`config.mk`:
```
export PLATFORM = asap7
export DESIGN_NAME = srambank_arb2
export DESIGN_NICKNAME = d
export VERILOG_FILES = /design/src/rtl/srambank_arb2.sv
export SDC_FILE = /design/constraint.sdc
export NUM_CORES = 1
export LEC_CHECK = 0
export ABC_AREA = 1
export BUFFER_PORTS_ARGS = -buffer_cell BUFx2_ASAP7_75t_R
export CAP_MARGIN = 20
export CORE_AREA = 1.5 1.5 16.6 16.8
export CORNER = BC
export CTS_CLUSTER_DIAMETER = 30
export DETAILED_ROUTE_END_ITERATION = 8
export DIE_AREA = 0 0 18.1 18.3
export PLACE_DENSITY_LB_ADDON = 0.15
export SYNTH_ARGS = -nofsm -noshare
export SYNTH_HDL_FRONTEND = slang
export SYNTH_SLANG_ARGS = --single-unit
```
`constraint.sdc`:
```
# times in ps, capacitances in fF
create_clock -name clk -period 350 [get_ports clk]
set_input_delay 52.5 -clock clk [delete_from_list [all_inputs] [get_ports clk]]
set_output_delay 52.5 -clock clk [all_outputs]
set_load 1 [all_outputs]
```
`src/rtl/srambank_arb2.sv`:
```
// Round-robin 2-port sequencer for one 1024x80 sync SRAM bank; read data returns 1 (RSP_REG=0) or 2 (RSP_REG=1) cycles after grant.
// Requests are held off by deasserting req_ready; responses have no backpressure.
module srambank_arb2 #(
  parameter int AW      = 10,
  parameter int DW      = 80,
  parameter bit RSP_REG = 1'b0
) (
  input  logic          clk,
  input  logic          reset,

  input  logic          p0_req_valid,
  output logic          p0_req_ready,
  input  logic          p0_req_write,
  input  logic [AW-1:0] p0_req_addr,
  input  logic [DW-1:0] p0_req_wdata,
  output logic          p0_rsp_valid,
  output logic [DW-1:0] p0_rsp_data,

  input  logic          p1_req_valid,
  output logic          p1_req_ready,
  input  logic          p1_req_write,
  input  logic [AW-1:0] p1_req_addr,
  input  logic [DW-1:0] p1_req_wdata,
  output logic          p1_rsp_valid,
  output logic [DW-1:0] p1_rsp_data,

  output logic [AW-1:0] ADDRESS,
  output logic [DW-1:0] wd,
  output logic          banksel,
  output logic          read,
  output logic          write,
  input  logic [DW-1:0] dataout
);

  logic          prio_q;
  logic          gnt0;
  logic          gnt1;
  logic          gnt_any;
  logic          gnt_write;
  logic [AW-1:0] addr_q;
  logic [DW-1:0] wd_q;
  logic          tag_vld_q;
  logic          tag_port_q;

  always_comb begin
    gnt0 = 1'b0;
    gnt1 = 1'b0;
    if (!reset) begin
      gnt0 = p0_req_valid & (~p1_req_valid | ~prio_q);
      gnt1 = p1_req_valid & (~p0_req_valid |  prio_q);
    end
  end

  assign gnt_any      = gnt0 | gnt1;
  assign gnt_write    = gnt0 ? p0_req_write : p1_req_write;
  assign p0_req_ready = gnt0;
  assign p1_req_ready = gnt1;

  assign banksel = gnt_any;
  assign read    = gnt_any & ~gnt_write;
  assign write   = gnt_any &  gnt_write;

  // Idle cycles replay the last granted address/data so the bank inputs stay quiet.
  assign ADDRESS = gnt0 ? p0_req_addr  : (gnt1 ? p1_req_addr  : addr_q);
  assign wd      = gnt0 ? p0_req_wdata : (gnt1 ? p1_req_wdata : wd_q);

  always_ff @(posedge clk) begin
    if (gnt_any) begin
      addr_q <= ADDRESS;
      wd_q   <= wd;
    end
  end

  always_ff @(posedge clk) begin
    if (reset) begin
      prio_q     <= 1'b0;
      tag_vld_q  <= 1'b0;
      tag_port_q <= 1'b0;
    end else begin
      if (gnt_any) prio_q <= gnt0;
      tag_vld_q  <= gnt_any & ~gnt_write;
      tag_port_q <= gnt1;
    end
  end

  generate
    if (RSP_REG) begin : g_rsp_reg
      logic          rsp_vld0_q;
      logic          rsp_vld1_q;
      logic [DW-1:0] rsp_data_q;

      always_ff @(posedge clk) begin
        if (reset) begin
          rsp_vld0_q <= 1'b0;
          rsp_vld1_q <= 1'b0;
          rsp_data_q <= '0;
        end else begin
          rsp_vld0_q <= tag_vld_q & ~tag_port_q;
          rsp_vld1_q <= tag_vld_q &  tag_port_q;
          if (tag_vld_q) rsp_data_q <= dataout;
        end
      end

      assign p0_rsp_valid = rsp_vld0_q & ~reset;
      assign p1_rsp_valid = rsp_vld1_q & ~reset;
      assign p0_rsp_data  = rsp_data_q;
      assign p1_rsp_data  = rsp_data_q;
    end else begin : g_rsp_direct
      // Reset also masks a tag registered on the edge just before it took effect.
      assign p0_rsp_valid = tag_vld_q & ~tag_port_q & ~reset;
      assign p1_rsp_valid = tag_vld_q &  tag_port_q & ~reset;
      assign p0_rsp_data  = dataout;
      assign p1_rsp_data  = dataout;
    end
  endgenerate

  a_rd_wr_excl: assert property (@(posedge clk) disable iff (reset) !(read && write));
  a_one_gnt:    assert property (@(posedge clk) disable iff (reset) !(gnt0 && gnt1));

endmodule
```
==> out/qor.txt, run 1 <==
status - completed
IO buf count - 282
Peak VDD IR - 0.00255 V
Chip Height - 18.3 um
share of the synthesized area in the top cell type - 30.9%
Nets - 1321
warnings from Yosys - 1
largest family of logic cells by synthesized area - compound AO/OA/AOI/OAI gates
CTS tree - built
Post-Layout Cell Count - 1170
Clock Path Buffers - 2
pwr/cell area - 11000 nW/um^2
post-synthesis cell count - 956
gr usage total - 7.95%
Syn Nets - 1222
Final min period - 317 ps
setup TNS - 0 ps
Worst path max stage delay - 45 ps
routability-driven placement congestion ratio - 0.535
Via-to-Cell Ratio - 6.23
post-cts hold buffer count - 0
XOR/XNOR Fraction of Synth Area - 0%
initial core utilization - 45.0%
drt pass-1 iters - 2
placed cell areas - 112 sq um
share of post-route cells with drive strength above 1 - 38.6%
Die ar. - 331 sq um
Reg clk slew, reported paths - 20 ps
flop2flop setup slack - 140 ps
Compound-Gate Fraction of Synth Area - 41.5%
Syn Area/Cell - 0.107 sq um
Worst-Skew Late Latency - 48 ps
Seq/Total Area, Yosys - 26.4%
leading area contributor after synthesis - AOI21x1
P&R area growth vs syn - 11.6%
largest net degree at the start of global routing - 93
final core area utilization - 50.3%
CTS buffer count - 9
core area - 228 sq um
root buffer cell - BUFx4
I/O pin total - 523
FF+latch count, synth - 93
WP data arrival - 264 ps
Async S/R FF share, synth - 0%
DRC Markers - 0
total grt overflow - 0
Hold/Removal Path Class - in -> reg
CP Max Fanout - 28
HPWL Detailed - 1740 um
wire per inst - 1.90 um
Rows - 56
Req. time, crit path - 298 ps
fill count - 1304
Slew HR - 35.0%
setup violators final - 0
worst slack, placed - 65.7 ps
Mapped Area - 103 sq um
adder-cell share of the synthesized area - 0%
CTS H-tree depth - 3
Highest Clock Rate - 3160 MHz
dpl cells - 1151
skew final - 2.81 ps
slowest cell on the critical path - DFFHQNx1
Post-DRT Antenna Nets - 0
Slew @ Worst Pin - 208 ps
count leader, synth - AOI21x1
Pleak - 62.4 nW
most frequent cells after synthesis - AOI21x1, BUFx2, INVx1
total detailed-routing wirelength - 2220 um
Synth cell types - 15
worst-path cell chain - BUFx3 -> NOR2x1 -> NOR2x2 -> BUFx3 -> AND2x2 -> AOI21x1 -> BUFx2
n_diodes - 0
largest cells by area after synthesis - AOI21x1, DFFHQNx1, BUFx2, OAI21x1, INVx1
final hold violation count - 0
unrepaired setup endpoints after global routing - false
most used cell, CP - BUFx3
crit end category - output pin
WP buf/inv - 3
Setup CP Type - reg -> out
Crit path max-delay family - simple AND/OR/NAND/NOR gates
setup ws final - 33.1 ps
fin. max-slew vios - 0
DIE WIDTH - 18.1 um
Simple-Gate Fraction of Synth Area - 8.90%
Tcrit/Tclk final - 90.6%
global-route wire length before repair - 3420 um
DR iter-0 viols - 60
Top FF cell, synth - DFFHQNx1
vias in the first global route - 6899
startpoint types - flop
MaxCap Viol Count - 0
vias post-DR - 7290
final instance area - 114 sq um
clk sinks - 93
cell families after synthesis:
group,Yosys count
buf+inv,396
compound gates,364
simple gates,103
flops,93
worst paths after layout:
path / from / depth (start not counted) / endpoint
hold reg to reg: wd_q[72] / 3 / wd_q[72]
setup / recovery: prio_q / 7 / ADDRESS[7]
setup reg to reg: prio_q / 6 / wd_q[76]
hold / removal: reset / 2 / prio_q
cell usage in the layout (no fill, tap or decap), drive strengths merged:
cell type / netlist / final
NOR2: 5 / 5
AOI211: 1 / 1
NAND2: 4 / 4
OAI21: 91 / 91
AND2: 92 / 92
INV: 187 / 191
AOI21: 272 / 272
DFFHQN: 93 / 93
BUF: 209 / 307
AND3: 2 / 2
area by class of cell:
cell class	instances	area (sq um)	area share, %
inverters	187	8.19	7.16
repair buffers	297	22.8	19.9
well taps	112	3.27	2.85
clock inverters	4	0.321	0.280
clock buffers	10	0.991	0.866
multi-input cells	467	51.8	45.3
flip-flops and latches	93	27.1	23.7
through the flow:
| step | hold slack [ps] | power, mW |
|---|---|---|
| 2_1_floorplan | 42.3 | 0.951 |
| 3_3_place_gp | 42.8 | 1.06 |
| 3_5_place_dp | 43.2 | 1.06 |
| 4_1_cts | 7.51 | 1.27 |
| 5_1_grt | 6.77 | 1.31 |
| 6_report | 9.91 | 1.26 |
timing repair:
action / in CTS / in global routing
resized for setup: 0 / 1
setup buffers: 0 / 3
setup endpoints to repair: 0 / 35
routing by layer:
layer	up-vias	global-route usage [%]	routed length (um)
M7	-	0	0
M6	0	1.17	34
M5	92	5.64	268
M4	323	4.80	290
M3	411	12.0	813
M2	3426	17.0	815
M1	3038	-	-
report_power, final:
part	leakage, nW	switching (mW)	total [mW]	internal, mW
Combinational	47.6	0.298	0.530	0.232
Clock	0.957	0.138	0.210	0.0724
Sequential	13.9	0.0189	0.517	0.498
Total	62.4	0.455	1.26	0.803
registers in the layout, summed over array words and instances, names as in the netlist:
| register | cells |
|---|---|
| addr_q | 10 |
| wd_q | 80 |
| prio_q | 1 |
| tag_port_q | 1 |
| tag_vld_q | 1 |
worst reg2reg max path, stage by stage, from the launching register on:
cell      delay (ps)
DFFHQNx1          45
BUFx3             18
NOR2x1            17
NOR2x2            28
BUFx3             44
AND2x2            38
AOI21x1           10
Note: power is estimated with default switching activity, not from simulation.
==> run 2: changes to the inputs <==
--- a/config.mk
+++ b/config.mk
@@ -5,14 +5,13 @@
 export SDC_FILE = /design/constraint.sdc
 export NUM_CORES = 1
 export LEC_CHECK = 0
-export ABC_AREA = 1
 export BUFFER_PORTS_ARGS = -buffer_cell BUFx2_ASAP7_75t_R
 export CAP_MARGIN = 20
-export CORE_AREA = 1.5 1.5 16.6 16.8
+export CORE_AREA = 1 1 16.9 17.1
 export CORNER = BC
 export CTS_CLUSTER_DIAMETER = 30
 export DETAILED_ROUTE_END_ITERATION = 8
-export DIE_AREA = 0 0 18.1 18.3
+export DIE_AREA = 0 0 17.9 18.1
 export PLACE_DENSITY_LB_ADDON = 0.15
 export SYNTH_ARGS = -nofsm -noshare
 export SYNTH_HDL_FRONTEND = slang
==> out/qor.txt, run 2 <==
DRT M2 WL - 855 um (+4.9%)
skew final - 2.60 ps (-0.203 ps)
Post-DRT Antenna Nets - 0 (unchanged)
P&R area growth vs syn - 10.8%
status - completed
slowest cell on the critical path - AND3x4
Syn Nets - 1041 (-15%)
dpl cells - 982 (-15%)
worst-path cell chain - NAND2x2 -> AND3x4 -> BUFx3 -> AND2x2 -> OA31x2 -> BUFx2
Hold/Removal Path Class - in -> reg
final hold violation count - 0 (unchanged)
Async S/R FF share, synth - 0% (unchanged)
Worst-Skew Late Latency - 49 ps (about the same)
Critical Path Start - prio_q
Clock Path Buffers - 2 (unchanged)
Largest regs - wd_q x80, addr_q x10
leading area contributor after synthesis - OA31x2
setup TNS - 0 ps (unchanged)
Final min period - 315 ps (-1.93 ps)
Hold Slack - 14.7 ps (+4.79 ps)
global-route wire length before repair - 3230 um (-5.6%)
DIE WIDTH - 17.9 um (-1.1%)
cells on worst reg2reg path - 5 (-1)
Post-Layout Cell Count - 998 (-15%)
Seq/Total Area, Yosys - 24.7% (-1.8 points)
DR iter-0 viols - 52 (-13%)
commonest non-fill, non-tap cell in the layout - BUFx2
post-synthesis cell count - 775 (-19%)
Pleak - 69.0 nW (+11%)
CP Max Fanout - 37 (+32%)
initial core utilization - 43.6% (-1.4 points)
warnings from Yosys - 1 (unchanged)
Peak VDD IR - 0.00331 V (+30%)
Sequential Power Share - 38.5% (-2.6 points)
total grt overflow - 0 (unchanged)
Req. time, crit path - 298 ps (about the same)
NetSw - 0.399 mW (-12%)
vias in the first global route - 6568 (-4.8%)
Hold Crit Start - reset
DRC Markers - 0 (unchanged)
Slew @ Worst Pin - 105 ps (-102 ps)
Combinational Power Share - 37.7% (-4.5 points)
count leader, synth - BUFx2
Nets - 1141 (-14%)
worst slack, placed - 69.7 ps (+4.03 ps)
Power, Total - 1.38 mW (+10%)
Internal - 0.984 mW (+23%)
Reg clk slew, reported paths - 22 ps (+2 ps)
share of the synthesized area in the top cell type - 35.8% (+4.9 points)
wire per inst - 2.17 um (+14%)
Worst path max stage delay - 49 ps (+4 ps)
drt pass-1 iters - 2 (unchanged)
MaxCap Viol Count - 0 (unchanged)
Clk pwr share - 23.8% (+7.1 points)
Tcrit/Tclk final - 90.0% (-0.55 points)
placed cell areas - 119 sq um (+5.9%)
I/O pin total - 523 (unchanged)
M4 WL - 245 um (-16%)
Syn Area/Cell - 0.142 sq um (+32%)
largest cells by area after synthesis - OA31x2, DFFHQNx1, BUFx2, AND2x2, OR2x2
gr usage total - 7.76% (-0.19 points)
most frequent cells in the layout - BUFx2, OA31x2, DFFHQNx1
n_diodes - 0 (unchanged)
share of post-route cells with drive strength above 1 - 78.8% (+40 points)
final core area utilization - 48.3% (-1.9 points)
FF+latch count, synth - 93 (unchanged)
root buffer cell - BUFx4
routed wl M3 - 821 um (+0.98%)
WHS Path Cells - 2 (unchanged)
Die ar. - 324 sq um (-2.2%)
core area - 252 sq um (+11%)
Biggest register - wd_q
HPWL Detailed - 1650 um (-5.2%)
Via-to-Cell Ratio - 6.77 (+8.7%)
clk sinks - 93 (unchanged)
most frequent cells after synthesis - BUFx2, OA31x2, DFFHQNx1
critical path depth - 6 (-1)
max FFs per register - 80 (unchanged)
largest net degree at the start of global routing - 92 (-1.1%)
CTS buffer count - 9 (unchanged)
post-cts hold buffer count - 0 (unchanged)
Synth cell types - 19 (+4)
Mapped Area - 110 sq um (+7.2%)
CTS H-tree depth - 3 (unchanged)
Crit path max-delay family - simple AND/OR/NAND/NOR gates
total detailed-routing wirelength - 2170 um (-2.5%)
pwr/cell area - 11400 nW/um^2 (+3.3%)
WP data arrival - 263 ps (-2 ps)
Setup CP Type - reg -> out
setup ws final - 35.0 ps (+1.93 ps)
Top FF cell, synth - DFFHQNx1
routability-driven placement congestion ratio - 0.539 (+0.75%)
fill count - 1258 (-3.5%)
setup violators final - 0 (unchanged)
FF-to-FF Start - prio_q
fin. max-slew vios - 0 (unchanged)
Highest Clock Rate - 3170 MHz (+0.61%)
CTS-repair resized insts - 0 (unchanged)
vias post-DR - 6757 (-7.3%)
startpoint types - flop
Rows - 59 (+5.4%)
Chip Height - 18.1 um (-1.1%)
crit end category - output pin
sw frac - 28.9% (-7.3 points)
final instance area - 122 sq um (+6.4%)
CTS tree - built
WP buf/inv - 2 (-1)
unrepaired setup endpoints after global routing - false
postcts setup bufs - 0 (unchanged)
Slew HR - 67.0% (+32 points)
IO buf count - 282 (unchanged)
[run 2: cell types whose count changed in the layout (fill, tap and decap cells not counted), sizes merged, moves of 2 or more]
| cell | previous run | this run |
|---|---|---|
| AOI21 | 272 | 0 |
| BUF | 307 | 311 |
| CKINVDC | 0 | 2 |
| INV | 191 | 10 |
| NAND2 | 4 | 1 |
| NOR2 | 5 | 91 |
| NOR3 | 0 | 2 |
| OA21 | 0 | 2 |
| OA31 | 0 | 180 |
| OAI21 | 91 | 0 |
| OR2 | 0 | 90 |
[run 2: per-layer routing]
layer  up-vias  global-route usage, %  part of all wire [%]
M1        2681                      -                     -
M2        3306                   16.9                    39
M3         365                   12.6                    38
M4         301                   4.01                    11
M5         102                   4.60                   9.8
M6           2                   1.24                   1.4
M7           -                      0                     0
[run 2: cell families after synthesis]
group	Yosys count	synth area share, %
AND/OR/NAND/NOR	280	22.9
buffers and inverters	218	16.1
AO/OA/AOI/OAI	184	36.3
flip-flops	93	24.7
[run 2: layout make-up]
cell class	count	area, sq um	share of cell area, %
sequential	93	27.1	22.3
timing repair buffer	299	22.7	18.7
tap	118	3.44	2.82
clock inverter	4	0.875	0.718
clock buffer	12	2.03	1.66
inverter	8	0.394	0.323
multi-input combinational	464	65.2	53.5
[run 2: worst paths after layout]
kind,slack (ps),end
setup reg to reg,144,wd_q[64]
hold / removal,15,prio_q
setup / recovery,35,wd[62]
hold reg to reg,53,wd_q[19]
[run 2: worst register-to-register path: cells and delay by family (launching register included)]
kind	cells	stage delay (ps)
flops	1	48
compound gates	1	20
simple gates	3	90
buf+inv	1	42
[run 2: power groups by stage]
stage	clock network, mW	registers (mW)	logic, mW
after global routing	0.346	0.535	0.545
after global placement	0	0.547	0.528
after detailed placement	0	0.547	0.526
after floorplan	0	0.545	0.430
after CTS	0.336	0.532	0.528
final	0.329	0.532	0.522
==> run 3: changes to the inputs <==
--- a/config.mk
+++ b/config.mk
@@ -5,13 +5,14 @@
 export SDC_FILE = /design/constraint.sdc
 export NUM_CORES = 1
 export LEC_CHECK = 0
+export ABC_AREA = 1
 export BUFFER_PORTS_ARGS = -buffer_cell BUFx2_ASAP7_75t_R
 export CAP_MARGIN = 20
-export CORE_AREA = 1 1 16.9 17.1
+export CORE_AREA = 1 1 17 17.2
 export CORNER = BC
 export CTS_CLUSTER_DIAMETER = 30
 export DETAILED_ROUTE_END_ITERATION = 8
-export DIE_AREA = 0 0 17.9 18.1
+export DIE_AREA = 0 0 18 18.2
 export PLACE_DENSITY_LB_ADDON = 0.15
 export SYNTH_ARGS = -nofsm -noshare
 export SYNTH_HDL_FRONTEND = slang
==> out/qor.txt, run 3 (synthesis gave the netlist of run 1 again) <==
Slew @ Worst Pin - 179 ps (+73.7 ps)
flop2flop setup slack - 130 ps (-14 ps)
fill count - 1477 (+17%)
postcts setup bufs - 0 (unchanged)
Reg area - 27.1 sq um (unchanged)
I/O pin total - 523 (unchanged)
DRC Markers - 0 (unchanged)
area of the multi-input gates - 51.8 sq um (-21%)
M3 usage - 13.1% (+0.50 points)
M4 GRT Util - 4.24% (+0.23 points)
vias post-DR - 7345 (+8.7%)
WP data arrival - 281 ps (+18 ps)
Tcrit/Tclk final - 95.2% (+5.2 points)
Reg-to-Reg End - wd_q[69]
DIE WIDTH - 18 um (+0.56%)
fin. max-slew vios - 0 (unchanged)
max FFs per register - 80 (unchanged)
global routing's busiest layer - M2
Slew HR - 44.0% (-23 points)
largest net degree at the start of global routing - 55 (-40%)
worst-path cell chain - AND2x4 -> NOR2x2 -> BUFx6f -> AOI21x1 -> AOI21x1 -> BUFx2
Final min period - 333 ps (+18.4 ps)
Critical Path Start - prio_q
critical path depth - 6 (unchanged)
CTS H-tree depth - 3 (unchanged)
slowest cell on the critical path - DFFHQNx1
CTS-repair resized insts - 0 (unchanged)
Reg clk slew, reported paths - 21 ps (about the same)
Pleak - 63.3 nW (-8.3%)
most frequent cells in the layout - BUFx2, AOI21x1, INVx1
drt pass-1 iters - 4 (+2)
DR iter-0 viols - 82 (+58%)
unrepaired setup endpoints after global routing - false
clk sinks - 93 (unchanged)
Via-to-Cell Ratio - 6.23 (-8.0%)
Post-DRT Antenna Nets - 0 (unchanged)
routability-driven placement congestion ratio - 0.557 (+3.3%)
MaxCap Viol Count - 0 (unchanged)
HPWL Detailed - 1770 um (+7.0%)
WP buf/inv - 2 (unchanged)
gr usage total - 8.15% (+0.38 points)
Peak VDD IR - 0.00307 V (-7.2%)
Crit path max-delay family - simple AND/OR/NAND/NOR gates
final hold violation count - 0 (unchanged)
total detailed-routing wirelength - 2200 um (+1.6%)
IO buf count - 282 (unchanged)
crit end category - output pin
Biggest register - wd_q
CP Max Fanout - 44 (+19%)
root buffer cell - BUFx4
Worst-Skew Late Latency - 49 ps (about the same)
core area - 254 sq um (+0.68%)
critical path capture point - wd[69]
final core area utilization - 45.5% (-2.8 points)
Largest regs - wd_q x80, addr_q x10
wire per inst - 1.87 um (-14%)
Worst path max stage delay - 49 ps (about the same)
Setup CP Type - reg -> out
total grt overflow - 0 (unchanged)
share of post-route cells with drive strength above 1 - 38.7% (-40 points)
initial core utilization - 40.4% (-3.2 points)
Die ar. - 328 sq um (+1.1%)
skew final - 3.36 ps (+0.759 ps)
FF-to-FF Start - prio_q
Rows - 59 (unchanged)
most used cell, CP - AOI21x1
Chip Height - 18.2 um (+0.55%)
n_diodes - 0 (unchanged)
vias in the first global route - 7145 (+8.8%)
CTS tree - built
post-cts hold buffer count - 0 (unchanged)
commonest non-fill, non-tap cell in the layout - BUFx2
Hold/Removal Path Class - in -> reg
startpoint types - flop
pwr/cell area - 11500 nW/um^2 (+1.4%)
setup violators final - 0 (unchanged)
Clock Path Buffers - 2 (unchanged)
status - completed
setup TNS - 0 ps (unchanged)
Highest Clock Rate - 3000 MHz (-5.5%)
global-route wire length before repair - 3430 um (+6.2%)
cells on worst reg2reg path - 5 (unchanged)
M2 Use GR - 18.1% (+1.2 points)
P&R area growth vs syn - 12.6%
CTS buffer count - 9 (unchanged)
Nets - 1324 (+16%)
Req. time, crit path - 298 ps (about the same)
-- run 3: cell types whose count changed in the layout (fill, tap and decap cells not counted), sizes merged, moves of 2 or more --
| cell | previous run | this run |
|---|---|---|
| OR2 | 90 | 0 |
| OA31 | 180 | 0 |
| AOI21 | 0 | 272 |
| INV | 10 | 189 |
| NOR2 | 91 | 5 |
| NAND2 | 1 | 4 |
| NOR3 | 2 | 0 |
| OA21 | 2 | 0 |
| CKINVDC | 2 | 0 |
| OAI21 | 0 | 91 |
-- run 3: cell type report --
cell class / count / area share (%)
tap: 118 / 2.98
clock inverter: 2 / 0.126
clock buffer: 12 / 1.62
sequential: 93 / 23.5
multi-input combinational: 467 / 44.9
timing repair buffer: 300 / 19.8
inverter: 187 / 7.10
-- run 3: worst min path at each step --
stage / startpoint / to / slack (ps) / cells after the start
2_1_floorplan: addr_q[0] / addr_q[0] / 42 / 3
3_3_place_gp: wd_q[11] / wd_q[11] / 43 / 3
3_5_place_dp: wd_q[59] / wd_q[59] / 43 / 3
4_1_cts: reset / prio_q / 7 / 2
5_1_grt: reset / prio_q / 7 / 2
6_report: reset / prio_q / 9 / 2
-- run 3: routing by layer --
| layer | wire length, um | share of wire (%) | vias to the layer above |
|---|---|---|---|
| M5 | 202 | 9.2 | 110 |
| M2 | 845 | 38 | 3505 |
| M1 | - | - | 3044 |
| M4 | 288 | 13 | 271 |
| M7 | 0 | 0 | - |
| M3 | 822 | 37 | 415 |
| M6 | 43 | 2.0 | 0 |
-- run 3: report_power, final --
part / leakage, nW / switching, mW / internal, mW
logic: 47.6 / 0.298 / 0.230
registers: 13.9 / 0.0189 / 0.498
clock network: 1.74 / 0.140 / 0.144
total: 63.3 / 0.457 / 0.872
-- run 3: through the flow --
| step | setup slack, ps | power (mW) | instances | hold slack [ps] | cell area (sq um) |
|---|---|---|---|---|---|
| after floorplan | 142 | 0.951 | 956 | 42.3 | 103 |
| after detailed placement | 57.2 | 1.07 | 1165 | 43.3 | 113 |
| final | 16.6 | 1.33 | 1179 | 8.90 | 115 |
| after global routing | 8.80 | 1.38 | 1179 | 6.72 | 115 |
| after CTS | 25.9 | 1.35 | 1179 | 7.05 | 115 |
| after global placement | 57.7 | 1.07 | 1165 | 42.9 | 113 |
